### config.mk
export PLATFORM = ihp-sg13g2
export DESIGN_NAME = im_loader
export DESIGN_NICKNAME = d
export VERILOG_FILES = /design/src/rtl/mips_pkg.sv /design/src/rtl/im_word_packer.sv /design/src/rtl/im_loader.sv
export SDC_FILE = /design/constraint.sdc
export NUM_CORES = 1
export LEC_CHECK = 0
export ABC_AREA = 1
export BUFFER_PORTS_ARGS = -buffer_cell sg13g2_buf_2
export CORE_ASPECT_RATIO = 0.9
export CORE_MARGIN = 20
export CORE_UTILIZATION = 40
export DETAILED_ROUTE_END_ITERATION = 10
export PLACE_DENSITY = 0.65
export SETUP_SLACK_MARGIN = 0.5
export SLEW_MARGIN = 25
export SYNTH_ARGS = -nofsm -noshare
export SYNTH_HDL_FRONTEND = slang
export SYNTH_SLANG_ARGS = --single-unit
export TNS_END_PERCENT = 100
### constraint.sdc
create_clock -name Clk -period 3 [get_ports Clk]
set_clock_uncertainty 0.15 [all_clocks]
set_input_delay 0.45 -clock Clk [delete_from_list [all_inputs] [get_ports Clk]]
set_output_delay 0.45 -clock Clk [all_outputs]
set_load 0.02 [all_outputs]
### src/rtl/mips_pkg.sv
// Shared definitions for the instruction-memory loader: FSM state encoding
// and the default frame start byte.
// Latency: n/a (types and constants only). Backpressure: n/a.
package mips_pkg;

  typedef enum logic [2:0] {
    IDLE  = 3'd0,
    LEN   = 3'd1,
    DATA  = 3'd2,
    WRITE = 3'd3,
    CHECK = 3'd4,
    DONE  = 3'd5,
    ERR   = 3'd6
  } loadState_t;

  localparam logic [7:0] SYNC_BYTE = 8'hA5;

endpackage

### src/rtl/im_word_packer.sv
// Packs accepted bytes MSB-first into a 32-bit word and keeps the frame's running XOR.
// Latency: a byte is in the word/checksum one edge after shiftEn; lastByte is registered-state decode.
// Backpressure: none of its own; the loader decides when a byte is accepted (shiftEn).
// Ports: Clk/Reset (async active-low); clear restarts byte count and checksum for a new
// frame; shiftEn+byteIn push one byte; word/checksum are the packed state; lastByte
// flags that the next shifted byte completes the current word.
module im_word_packer (
  input  logic        Clk,
  input  logic        Reset,
  input  logic        clear,
  input  logic        shiftEn,
  input  logic [7:0]  byteIn,
  output logic [31:0] word,
  output logic [7:0]  checksum,
  output logic        lastByte
);

  logic [1:0] byteCnt;

  // Word-complete flag: three bytes already held, so the next one finishes the word.
  assign lastByte = (byteCnt == 2'd3);

  always_ff @(posedge Clk or negedge Reset) begin
    if (!Reset) begin
      word     <= '0;
      byteCnt  <= '0;
      checksum <= '0;
    end else if (clear) begin
      // The word register is left alone; it is fully overwritten before its next use.
      byteCnt  <= '0;
      checksum <= '0;
    end else if (shiftEn) begin
      word     <= {word[23:0], byteIn};
      byteCnt  <= byteCnt + 2'd1;
      checksum <= checksum ^ byteIn;
    end
  end

endmodule

### src/rtl/im_loader.sv
// Framed byte-stream loader writing 32-bit big-endian words into instruction memory from address 0.
// Latency: ImWe one cycle after the 4th byte of a word is accepted; 5 cycles per word with ByteValid held.
// Backpressure: ByteReady low during WRITE, DONE and ERR; bytes are consumed only on ByteValid && ByteReady.
// Ports: Clk, Reset (async active-low); ByteIn/ByteValid/ByteReady host byte handshake;
// Restart re-arms from DONE/ERR; ImWe/ImWAdr/ImWData memory write port; CpuHold holds
// the core in reset until a clean load; Done/Error report the last frame's outcome.
module im_loader
  import mips_pkg::*;
#(
  parameter int         DEPTH = 32,
  parameter int         AW    = 5,
  parameter logic [7:0] SYNC  = SYNC_BYTE
) (
  input  logic          Clk,
  input  logic          Reset,
  input  logic [7:0]    ByteIn,
  input  logic          ByteValid,
  output logic          ByteReady,
  input  logic          Restart,
  output logic          ImWe,
  output logic [AW-1:0] ImWAdr,
  output logic [31:0]   ImWData,
  output logic          CpuHold,
  output logic          Done,
  output logic          Error
);

  localparam logic [8:0] DEPTH9 = 9'(DEPTH);

  loadState_t    state, nextState;
  logic          accept;
  logic          packClear;
  logic          packShift;
  logic [AW-1:0] wordCnt;
  logic [AW-1:0] lastIdx;   // N-1, so N==DEPTH still fits in AW bits
  logic [31:0]   packWord;
  logic [7:0]    checksum;
  logic          lastByte;

  im_word_packer uPacker (
    .Clk      (Clk),
    .Reset    (Reset),
    .clear    (packClear),
    .shiftEn  (packShift),
    .byteIn   (ByteIn),
    .word     (packWord),
    .checksum (checksum),
    .lastByte (lastByte)
  );

  // All outputs are decodes of registered state, never of ByteIn/ByteValid.
  assign ByteReady = (state inside {IDLE, LEN, DATA, CHECK});
  assign ImWe      = (state == WRITE);
  assign ImWAdr    = wordCnt;
  assign ImWData   = packWord;
  assign Done      = (state == DONE);
  assign Error     = (state == ERR);
  assign CpuHold   = (state != DONE);
  assign accept    = ByteValid && ByteReady;

  always_ff @(posedge Clk or negedge Reset) begin
    if (!Reset) begin
      state <= IDLE;
    end else begin
      state <= nextState;
    end
  end

  always_comb begin
    nextState = state;
    packClear = 1'b0;
    packShift = 1'b0;
    case (state)
      IDLE: begin
        if (accept && (ByteIn == SYNC)) nextState = LEN;
      end
      LEN: begin
        if (accept) begin
          if ((ByteIn == 8'd0) || ({1'b0, ByteIn} > DEPTH9)) begin
            nextState = ERR;
          end else begin
            nextState = DATA;
            packClear = 1'b1;
          end
        end
      end
      DATA: begin
        if (accept) begin
          packShift = 1'b1;
          if (lastByte) nextState = WRITE;
        end
      end
      WRITE: begin
        nextState = (wordCnt == lastIdx) ? CHECK : DATA;
      end
      CHECK: begin
        if (accept) nextState = (ByteIn == checksum) ? DONE : ERR;
      end
      DONE, ERR: begin
        if (Restart) nextState = IDLE;
      end
      default: nextState = IDLE;
    endcase
  end

  always_ff @(posedge Clk or negedge Reset) begin
    if (!Reset) begin
      wordCnt <= '0;
      lastIdx <= '0;
    end else if (packClear) begin
      wordCnt <= '0;
      lastIdx <= AW'(ByteIn - 8'd1);
    end else if ((state == WRITE) && (wordCnt != lastIdx)) begin
      // The counter stops on the final word instead of stepping past DEPTH-1.
      wordCnt <= wordCnt + AW'(1);
    end
  end

endmodule

==> impl_metrics.ini, run 1 <==
[worst_setup_path]
crit_buf_inv = 3
ff2ff_path_depth = 7
start_kind = flop
crit_required_ps = 2970
end_kind = flop
critPathKind = reg -> reg
path_delay_family = buffers and inverters
path_depth = 7
max_stage_delay_ps = 250
slowest_stage = nor2_1
critPathMaxFanout = 8
path_cells = nor2_1 > nand2_1 > nor2_1 > buf_1 > buf_1 > buf_1 > mux2_1
arrival_ps = 1680
path_common_cell = buf_1

[timing]
setup_viol = 0
tightest_slew_ps = 282
setup_tns_ps = 0
finalCriticalPeriod_ps = 1710
drv_fanout = 0
clock.fmax_ghz = 0.585
max_slew_margin_pct = 88.8
slew_violations = 0
finalCritPeriodShare_pct = 56.9
hold_viol = 0
grt_setup_unrepaired = no

[routing]
routed_via_density = 5.56
drtAntennaViolNets = 0
vias = 1996
wirelength_um = 8130
first_pass_iters = 4
drt_iter0_drc = 56
drt-wirelength-per-cell_um = 22.6
drc = 0

[power_and_ir_drop]
p_leak_nw = 388
power_mw = 2.81
irDropWorstVdd_uv = 4790
power_density_nw_per_um2 = 517

[cells_and_area]
layout-drive-gt1-share_pct = 18.7
area_growth_pct = 12.9
diodes = 0
finalInstanceArea_um2 = 5430
nNetsFinal = 372
final_util_pct = 48.0

[synthesis]
synth_area_leaders = dfrbpq_1 (56%), nand2_1 (6.9%), nor2_1 (6.3%)
syn_area_per_cell_um2 = 16.8
synth_common_cells = dfrbpq_1 (55), nand2_1 (46), nor2_1 (42)
synth-xor-area-share_pct = 4.83
synth.net_count = 299
ys.flop_type = dfrbpq_1
yosys.cell_types.count = 24
synth_top_area_share_pct = 56.0
netlist_area_um2 = 4810
yosys_warnings = 1
synthMuxAreaShare_pct = 4.90
synth-compound-area-share_pct = 7.58
yosysMostFrequentCell = dfrbpq_1
synth_seq_cells = 55
synthCells = 287
yosysTopAreaCell = dfrbpq_1
seq_area_frac_synth_pct = 56.0
synth_comb_area_leader = simple AND/OR/NAND/NOR gates
synthSimpleGateAreaFrac_pct = 20.5

[clock_network]
clkTransAtPathRegs_ps = 50
cts_root_buf = buf_4
cts_tree = done
clkLatencyLatePin_ps = 240
cts_max_path_buffers = 2
cts-resized-gates = 0
cts_buffers = 9
cts_setup_buffers = 0
htreeDepth = 3
holdBufCountCts = 0
cts_sinks = 55

[floorplanning]
taps = 0
initial_core_util_pct = 42.5
core_um2 = 11300
num_io_pins = 54
die_w_um = 156
fp.dieH_um = 144
die_area_um2 = 22400
num_rows = 26

[hold_path]
min_path_cells = 2
hp-class = reg -> reg

[place]
hpwl_um = 6440
io_buffer_count = 53
dpl_cell_area_um2 = 5300
place_congestion = 0.482

[outcome]
status = complete, no violations

[global_routing]
grt_usage_pct = 4.96
grt_max_degree = 9
grt_pass1_vias = 2089
gr-total-overflow = 0
grt_pass1_wl_um = 12700
antenna_found_initial = 0

[flow_run]
maxCapViolCount = 0
-- path summary, 6_finish.rpt --
check,startpoint,endpoint,slack [ps]
min in group asynchronous,Reset,uPacker.word[11],300
max in group asynchronous,Reset,uPacker.word[6],1700
worst min-delay path,lastIdx[2],lastIdx[2],150
worst max register to register,state[2],uPacker.word[21],1290
worst min register to register,lastIdx[2],lastIdx[2],150
worst max-delay path,state[2],uPacker.word[21],1290
-- final cells by class --
class	instances	area (um^2)
Timing Repair Buffer	73	628
Clock buffer	9	131
Inverter	28	154
Fill cell	692	5890
Clock inverter	1	5.44
Sequential cell	55	2690
Multi-Input combinational cell	193	1820
-- tightest hold or removal path: stages, from the launching register on --
cell,delay (ps)
dfrbpq_1,190
nand2_1,40
o21ai_1,40
-- power breakdown --
| part | total, mW | switching (mW) | internal (mW) |
|---|---|---|---|
| clock | 0.266 | 0.154 | 0.112 |
| combinational | 0.921 | 0.513 | 0.408 |
| sequential | 1.62 | 0.149 | 1.47 |
-- kinds of logic after synthesis --
logic type	Yosys count
AOI/OAI and AO/OA	40
buffers and inverters	39
xor gates and xnor gates	16
muxes	13
DFF	55
and+or+nand+nor	124
-- metrics by stage --
step | hold slack [ps] | instances | worst slack (ps)
global route | 171 | 359 | 1170
floorplan | 124 | 287 | 1580
CTS | 158 | 359 | 1300
detailed placement | 142 | 349 | 1200
global placement | 143 | 349 | 1220
finish | 154 | 359 | 1290
-- registers in the layout, summed over array words and instances, names as in the netlist --
name and cells:
ImWAdr 5, uPacker.word 32, state 3, lastIdx 5, uPacker.checksum 8, uPacker.byteCnt 2
-- cells in the final DEF, fill, tap and decap left out --
| cell | n |
|---|---|
| dfrbpq_1 | 55 |
| buf_2 | 54 |
| nand2_1 | 46 |
| nor2_1 | 42 |
| inv_1 | 28 |
| a21oi_1 | 23 |
| buf_1 | 19 |
| o21ai_1 | 16 |
| xnor2_1 | 13 |
| mux2_1 | 13 |
| nand3_1 | 9 |
| nand2b_1 | 9 |
| buf_4 | 9 |
| nor3_1 | 6 |
| nor2b_1 | 6 |
| xor2_1 | 3 |
| nor3_2 | 2 |
| and3_1 | 1 |
| nand2_2 | 1 |
| a22oi_1 | 1 |
| and2_1 | 1 |
| nand4_1 | 1 |
| inv_2 | 1 |
-- per-layer routing --
metal | GRT usage [%] | wire (um) | vias up
Metal1 | - | - | 1104
Metal2 | 11.9 | 4330 | 884
Metal3 | 8.32 | 3770 | 8
Metal4 | 0 | 30 | 0
Metal5 | 0 | 0 | -
(Power assumes the default switching activity.)
==> run 2, diff against run 1 <==
==> constraint.sdc (replaced) <==
create_clock -name Clk -period 1.65 [get_ports Clk]
set_clock_uncertainty 0.15 [all_clocks]
set_input_delay 0.2475 -clock Clk [delete_from_list [all_inputs] [get_ports Clk]]
set_output_delay 0.2475 -clock Clk [all_outputs]
set_load 0.02 [all_outputs]
==> run 2 against run 1 <==
Net effect:
- flip-flop and latch count unchanged
- critical endpoint is now lastIdx[2]
- non-clock buffer count increased by 33
- worst hold slack got worse by 94 ps
- die area unchanged
- count of clock-buffer cells in the layout unchanged
- final cell count increased by 9.2%
- setup slack got worse by 840 ps
- register-to-register slack got worse by 840 ps
==> impl_metrics.ini, run 2 (synthesized netlist as in run 1, its figures left out) <==
[clock_network]
holdBufCountCts = 0
cts_tree = done
cts_buffers = 9
cts_sinks = 55
cts_max_path_buffers = 2
clkLatencyLatePin_ps = 230
clkTransAtPathRegs_ps = 50
cts_root_buf = buf_4
htreeDepth = 3

[floorplanning]
core_um2 = 11300
die_w_um = 156
num_rows = 26
fp.dieH_um = 144
num_io_pins = 54
die_area_um2 = 22400
taps = 0
initial_core_util_pct = 42.5

[place]
io_buffer_count = 53
hpwl_um = 6950
place_ws_ps = 198
dpl_cell_area_um2 = 5390
place_congestion = 0.472
placedCellCount = 354

[global_routing]
grt_usage_pct = 5.62
grt_pass1_vias = 2213
use_metal3_pct = 7.91
grt_most_used_layer = Metal2
grt_max_degree = 9
use_metal2_pct = 15.4
grtUsagemetal4_pct = 0
grt_pass1_wl_um = 14300
antenna_found_initial = 0
gr-total-overflow = 0

[routing]
drc = 0
wirelength_um = 9560
first_pass_iters = 4
drt-wirelength-per-cell_um = 24.4
drtAntennaViolNets = 0
drt_iter0_drc = 85
vias = 2193
routed_via_density = 5.59

[cells_and_area]
num-fill-cells = 629
largest_register_ffs = 32
final_util_pct = 55.5
nNetsFinal = 405
multi_input_area_um2 = 1950
regArea_um2 = 2710
area_growth_pct = 30.7
fin_cells = 392
largest-register = uPacker.word
reg_top3 = uPacker.word: 32 flops, uPacker.checksum: 8 flops
finalInstanceArea_um2 = 6290
final_cell_mix = buf_2 (59), dfrbpq_1 (47), nand2_1 (42)
layout-drive-gt1-share_pct = 34.4
diodes = 0
layout_commonest_cell = buf_2

[power_and_ir_drop]
swShare_pct = 29.8
p_leak_nw = 359
p_seq_share_pct = 52.5
clock_power_share_pct = 8.3
power_density_nw_per_um2 = 906
irDropWorstVdd_uv = 8250
combinationalPowerShare_pct = 39.2
p_int_mw = 4.00
p_sw_mw = 1.70

[hold_path]
min_from = ByteIn[6]
holdPathEnd = uPacker.word[6]
hp-class = in -> reg
min_path_cells = 3

[timing]
tightest_slew_ps = 236
fin_ws_ps = 449
setup_viol = 0
drv_fanout = 0
setup_tns_ps = 0
slew_violations = 0
grt_setup_unrepaired = yes
max_slew_margin_pct = 90.6
finalCriticalPeriod_ps = 1200
clock.fmax_ghz = 0.833
hold_viol = 0
finalCritPeriodShare_pct = 72.8

[worst_setup_path]
r2r_start = state[1]
critPathMaxFanout = 8
path_delay_family = buffers and inverters
max_stage_delay_ps = 220
crit_required_ps = 1600
crit_buf_inv = 3
r2r_slack_ps = 450
arrival_ps = 1150
path_cells = buf_2 > nor3_2 > and2_1 > nand4_1 > buf_2 > buf_8 > o21ai_1
ff2ff_path_depth = 7
path_common_cell = buf_2
end_kind = flop
start_kind = flop
path_depth = 7
slowest_stage = dfrbpq_2
critPathKind = reg -> reg
rr_endpoint = lastIdx[2]

[outcome]
status = complete, no violations

[flow_run]
maxCapViolCount = 0
[run 2: changes by cell type in the layout (fill, tap and decap cells not counted), sizes merged]
cell | previous run | this run
buf | 82 | 115
[run 2: final cells by class]
cell class,count,area share (%)
clock inverter,1,0.0866
timing repair buffer,106,21.0
multi-input combinational,193,31.0
inverter,28,2.77
sequential,55,43.1
clock buffer,9,2.08
[run 2: how the worst max path moves through the flow]
stage	from	end	slack, ps
after CTS	state[1]	Error	460
after global routing	state[1]	ImWAdr[1]	380
after floorplan	ByteIn[0]	lastIdx[3]	460
after global placement	ByteIn[1]	lastIdx[0]	280
after detailed placement	ByteIn[1]	lastIdx[2]	200
final	state[1]	lastIdx[2]	450
[run 2: metal layers]
| layer | wire [um] | part of all wire [%] |
|---|---|---|
| Metal5 | 10 | 0.10 |
| Metal4 | 209 | 2.2 |
| Metal3 | 3660 | 38 |
| Metal2 | 5670 | 59 |
[run 2: power groups by stage]
| stage | Sequential [mW] | Combinational (mW) | Clock (mW) |
|---|---|---|---|
| 2_1_floorplan | 3.17 | 0.890 | 0 |
| 3_3_place_gp | 2.98 | 1.73 | 0 |
| 5_1_grt | 3.04 | 2.43 | 0.526 |
| 4_1_cts | 2.98 | 1.92 | 0.490 |
| 6_report | 2.99 | 2.23 | 0.471 |
| 3_5_place_dp | 2.99 | 1.76 | 0 |
[run 2: repair_timing]
action,4_1_cts,5_1_grt
setup buffers,14,14
resized for setup,41,47
endpoints found under the setup margin,60,53
pin swaps,8,10
[run 2: metrics by stage]
step,hold slack (ps),power (mW)
floorplan,124,4.06
global placement,137,4.70
detailed placement,150,4.75
CTS,52.2,5.39
global route,50.2,6.00
finish,60.5,5.70
[run 2: worst reg2reg max path: stages (launching register included)]
cell and delay (ps):
dfrbpq_2 220, buf_2 90, nor3_2 100, and2_1 110
nand4_1 90, buf_2 140, buf_8 100, o21ai_1 80
==> run 3, diff against run 2 <==
--- a/config.mk
+++ b/config.mk
@@ -5,13 +5,13 @@
 export SDC_FILE = /design/constraint.sdc
 export NUM_CORES = 1
 export LEC_CHECK = 0
-export ABC_AREA = 1
+export ABC_AREA = 0
 export BUFFER_PORTS_ARGS = -buffer_cell sg13g2_buf_2
 export CORE_ASPECT_RATIO = 0.9
 export CORE_MARGIN = 20
 export CORE_UTILIZATION = 40
 export DETAILED_ROUTE_END_ITERATION = 10
-export PLACE_DENSITY = 0.65
+export PLACE_DENSITY = 0.67
 export SETUP_SLACK_MARGIN = 0.5
 export SLEW_MARGIN = 25
 export SYNTH_ARGS = -nofsm -noshare
==> constraint.sdc (replaced) <==
create_clock -name Clk -period 1 [get_ports Clk]
set_clock_uncertainty 0.15 [all_clocks]
set_input_delay 0.15 -clock Clk [delete_from_list [all_inputs] [get_ports Clk]]
set_output_delay 0.15 -clock Clk [all_outputs]
set_load 0.02 [all_outputs]
==> run 3 against run 2 <==
Net effect:
- the flow now finishes with violations (negative hold slack, negative setup slack)
- fmax fell by 0.89%
- final cell count grew 9.2%
- sequential share of layout area shrank 7.3 points
- power grew 100%
- first-iteration DRC count rose by 22%
- critical path type unchanged
==> impl_metrics.ini, run 3 <==
[power_and_ir_drop]
irDropWorstVdd_uv = 20300
power_mw = 11.6
clock_power_share_pct = 7.4
p_leak_nw = 308
p_sw_mw = 3.07
p_int_mw = 8.57
combinationalPowerShare_pct = 49.9
power_density_nw_per_um2 = 1510
swShare_pct = 26.4
p_seq_share_pct = 42.7

[cells_and_area]
diodes = 0
layout-drive-gt1-share_pct = 43.5
area_growth_pct = 65.4
regArea_um2 = 2770
nNetsFinal = 436
num-fill-cells = 475
reg_top3 = uPacker.word: 32 flops, uPacker.checksum: 8 flops
final_cell_mix = buf_1 (97), buf_8 (59), dfrbpq_2 (42)
layout_commonest_cell = buf_1
final_util_pct = 69.2
largest_register_ffs = 32
largest-register = uPacker.word
multi_input_area_um2 = 1880

[global_routing]
grt_pass1_vias = 2406
grt_max_degree = 9
antenna_found_initial = 0
grt_most_used_layer = Metal2
use_metal2_pct = 17.1
grtUsagemetal4_pct = 0
grt_usage_pct = 6.49
gr-total-overflow = 0
use_metal3_pct = 9.83
grt_pass1_wl_um = 15900

[floorplanning]
fp.dieH_um = 143
num_rows = 26
num_io_pins = 54
die_w_um = 154
taps = 0
die_area_um2 = 22000
initial_core_util_pct = 41.8
core_um2 = 11200

[place]
io_buffer_count = 53
place_ws_ps = -343
place_congestion = 0.518
hpwl_um = 6710

[routing]
first_pass_iters = 6
drt-wirelength-per-cell_um = 23.9
vias = 2226
drt_iter0_drc = 104
drc = 0
wirelength_um = 10200
drtAntennaViolNets = 0
routed_via_density = 5.20

[clock_network]
cts_buffers = 9
cts_tree = done
cts_max_path_buffers = 2
cts_root_buf = buf_4
clkLatencyLatePin_ps = 240
htreeDepth = 3
clkTransAtPathRegs_ps = 50
cts_sinks = 55

[outcome]
status = finished with violations
violations = negative hold slack, negative setup slack

[timing]
drv_fanout = 0
finalCritPeriodShare_pct = 121
slew_violations = 0
max_slew_margin_pct = 94.0
fin_ws_ps = -212
whs_ps = -56.8
clock.fmax_ghz = 0.825
finalCriticalPeriod_ps = 1210
tightest_slew_ps = 151
hold_viol = 5
grt_setup_unrepaired = yes
setup_viol = 60
setup_tns_ps = -7600

[synthesis]
syn_area_per_cell_um2 = 20.0
netlist_area_um2 = 4680
yosysTopAreaCell = dfrbpq_1
yosysMostFrequentCell = dfrbpq_1
synthCells = 234
synthSimpleGateAreaFrac_pct = 13.3
yosys_warnings = 1
synth.net_count = 246
yosys.cell_types.count = 27
synth_seq_cells = 55
ys.flop_type = dfrbpq_1
synthMuxAreaShare_pct = 8.54
synth_comb_area_leader = simple AND/OR/NAND/NOR gates
synth_area_leaders = dfrbpq_1 (58%), mux2_1 (8.5%), xor2_1 (8.4%)
seq_area_frac_synth_pct = 57.6
synth_top_area_share_pct = 57.6
synth-xor-area-share_pct = 9.93
synth-compound-area-share_pct = 5.74
synth_common_cells = dfrbpq_1 (55), xor2_1 (27), nand2_1 (25), o21ai_1 (25), mux2_1 (22)

[flow_run]
maxCapViolCount = 0

[worst_setup_path]
r2r_start = state[2]
arrival_ps = 1170
critPathKind = reg -> reg
end_kind = flop
crit_path_start = state[2]
ff2ff_path_depth = 8
critPathMaxFanout = 7
start_kind = flop
crit_required_ps = 960
r2r_slack_ps = -210
rr_endpoint = state[0]

[hold_path]
hp-class = in -> async
run 3: cell types whose count changed after synthesis, sizes merged, moves of 9 or more:
cell,before,now
inv,28,12
a21oi,23,2
xor2,3,27
nor2,42,19
o21ai,16,25
mux2,13,22
nand2,47,25
run 3: routing by layer:
layer	part of all wire (%)	wire length [um]	vias to the layer above
Metal5	0	0	-
Metal4	1.0	104	0
Metal3	42	4270	23
Metal2	57	5880	1002
Metal1	-	-	1201
run 3: layout make-up:
cell class / instances / area share [%]
clock buffer: 14 / 2.16
clock inverter: 1 / 0.0704
inverter: 12 / 0.868
multi-input combinational: 157 / 24.3
sequential: 55 / 35.8
timing repair buffer: 189 / 36.8
run 3: logic make-up after synthesis:
logic type	after synthesis
AOI/OAI and AO/OA	29
xor gates and xnor gates	32
buffers and inverters	22
DFF	55
muxes	22
and+or+nand+nor	74
run 3: what timing repair did:
action / CTS / global route
setup buffers: 36 / 19
endpoints found under the setup margin: 139 / 97
gates resized for setup: 114 / 14
cloned: 0 / 0
endpoints found under the hold margin: 5 / 5
pin swaps: 21 / 18
run 3: worst max path at each step:
stage,end,slack (ps)
global route,state[0],-270
floorplan,state[2],-290
CTS,ByteReady,-180
detailed placement,state[0],-340
finish,state[0],-210
global placement,state[0],-300
run 3: worst max-delay path, stage by stage (launching register included):
cell and delay [ps]:
dfrbpq_2 230, buf_1 90, nor2b_1 140, o21ai_1 100, nand3_1 60, buf_2 100, buf_1 90, nand2_1 70
o21ai_1 50
run 3: power by group through the flow:
stage          Sequential [mW]  Combinational [mW]  Clock [mW]
2_1_floorplan             5.29                1.51           0
3_3_place_gp              4.90                3.12           0
3_5_place_dp              4.92                3.18           0
4_1_cts                   4.95                5.38       0.881
5_1_grt                   5.05                6.18       0.951
6_report                  4.98                5.81       0.861
run 3: through the flow:
stage	hold WS [ps]	area [um^2]	cells
2_1_floorplan	97.0	4800	234
6_report	-56.8	7730	428
3_3_place_gp	131	5870	358
3_5_place_dp	134	5870	358
4_1_cts	-61.2	7500	409
5_1_grt	-76.1	7730	428
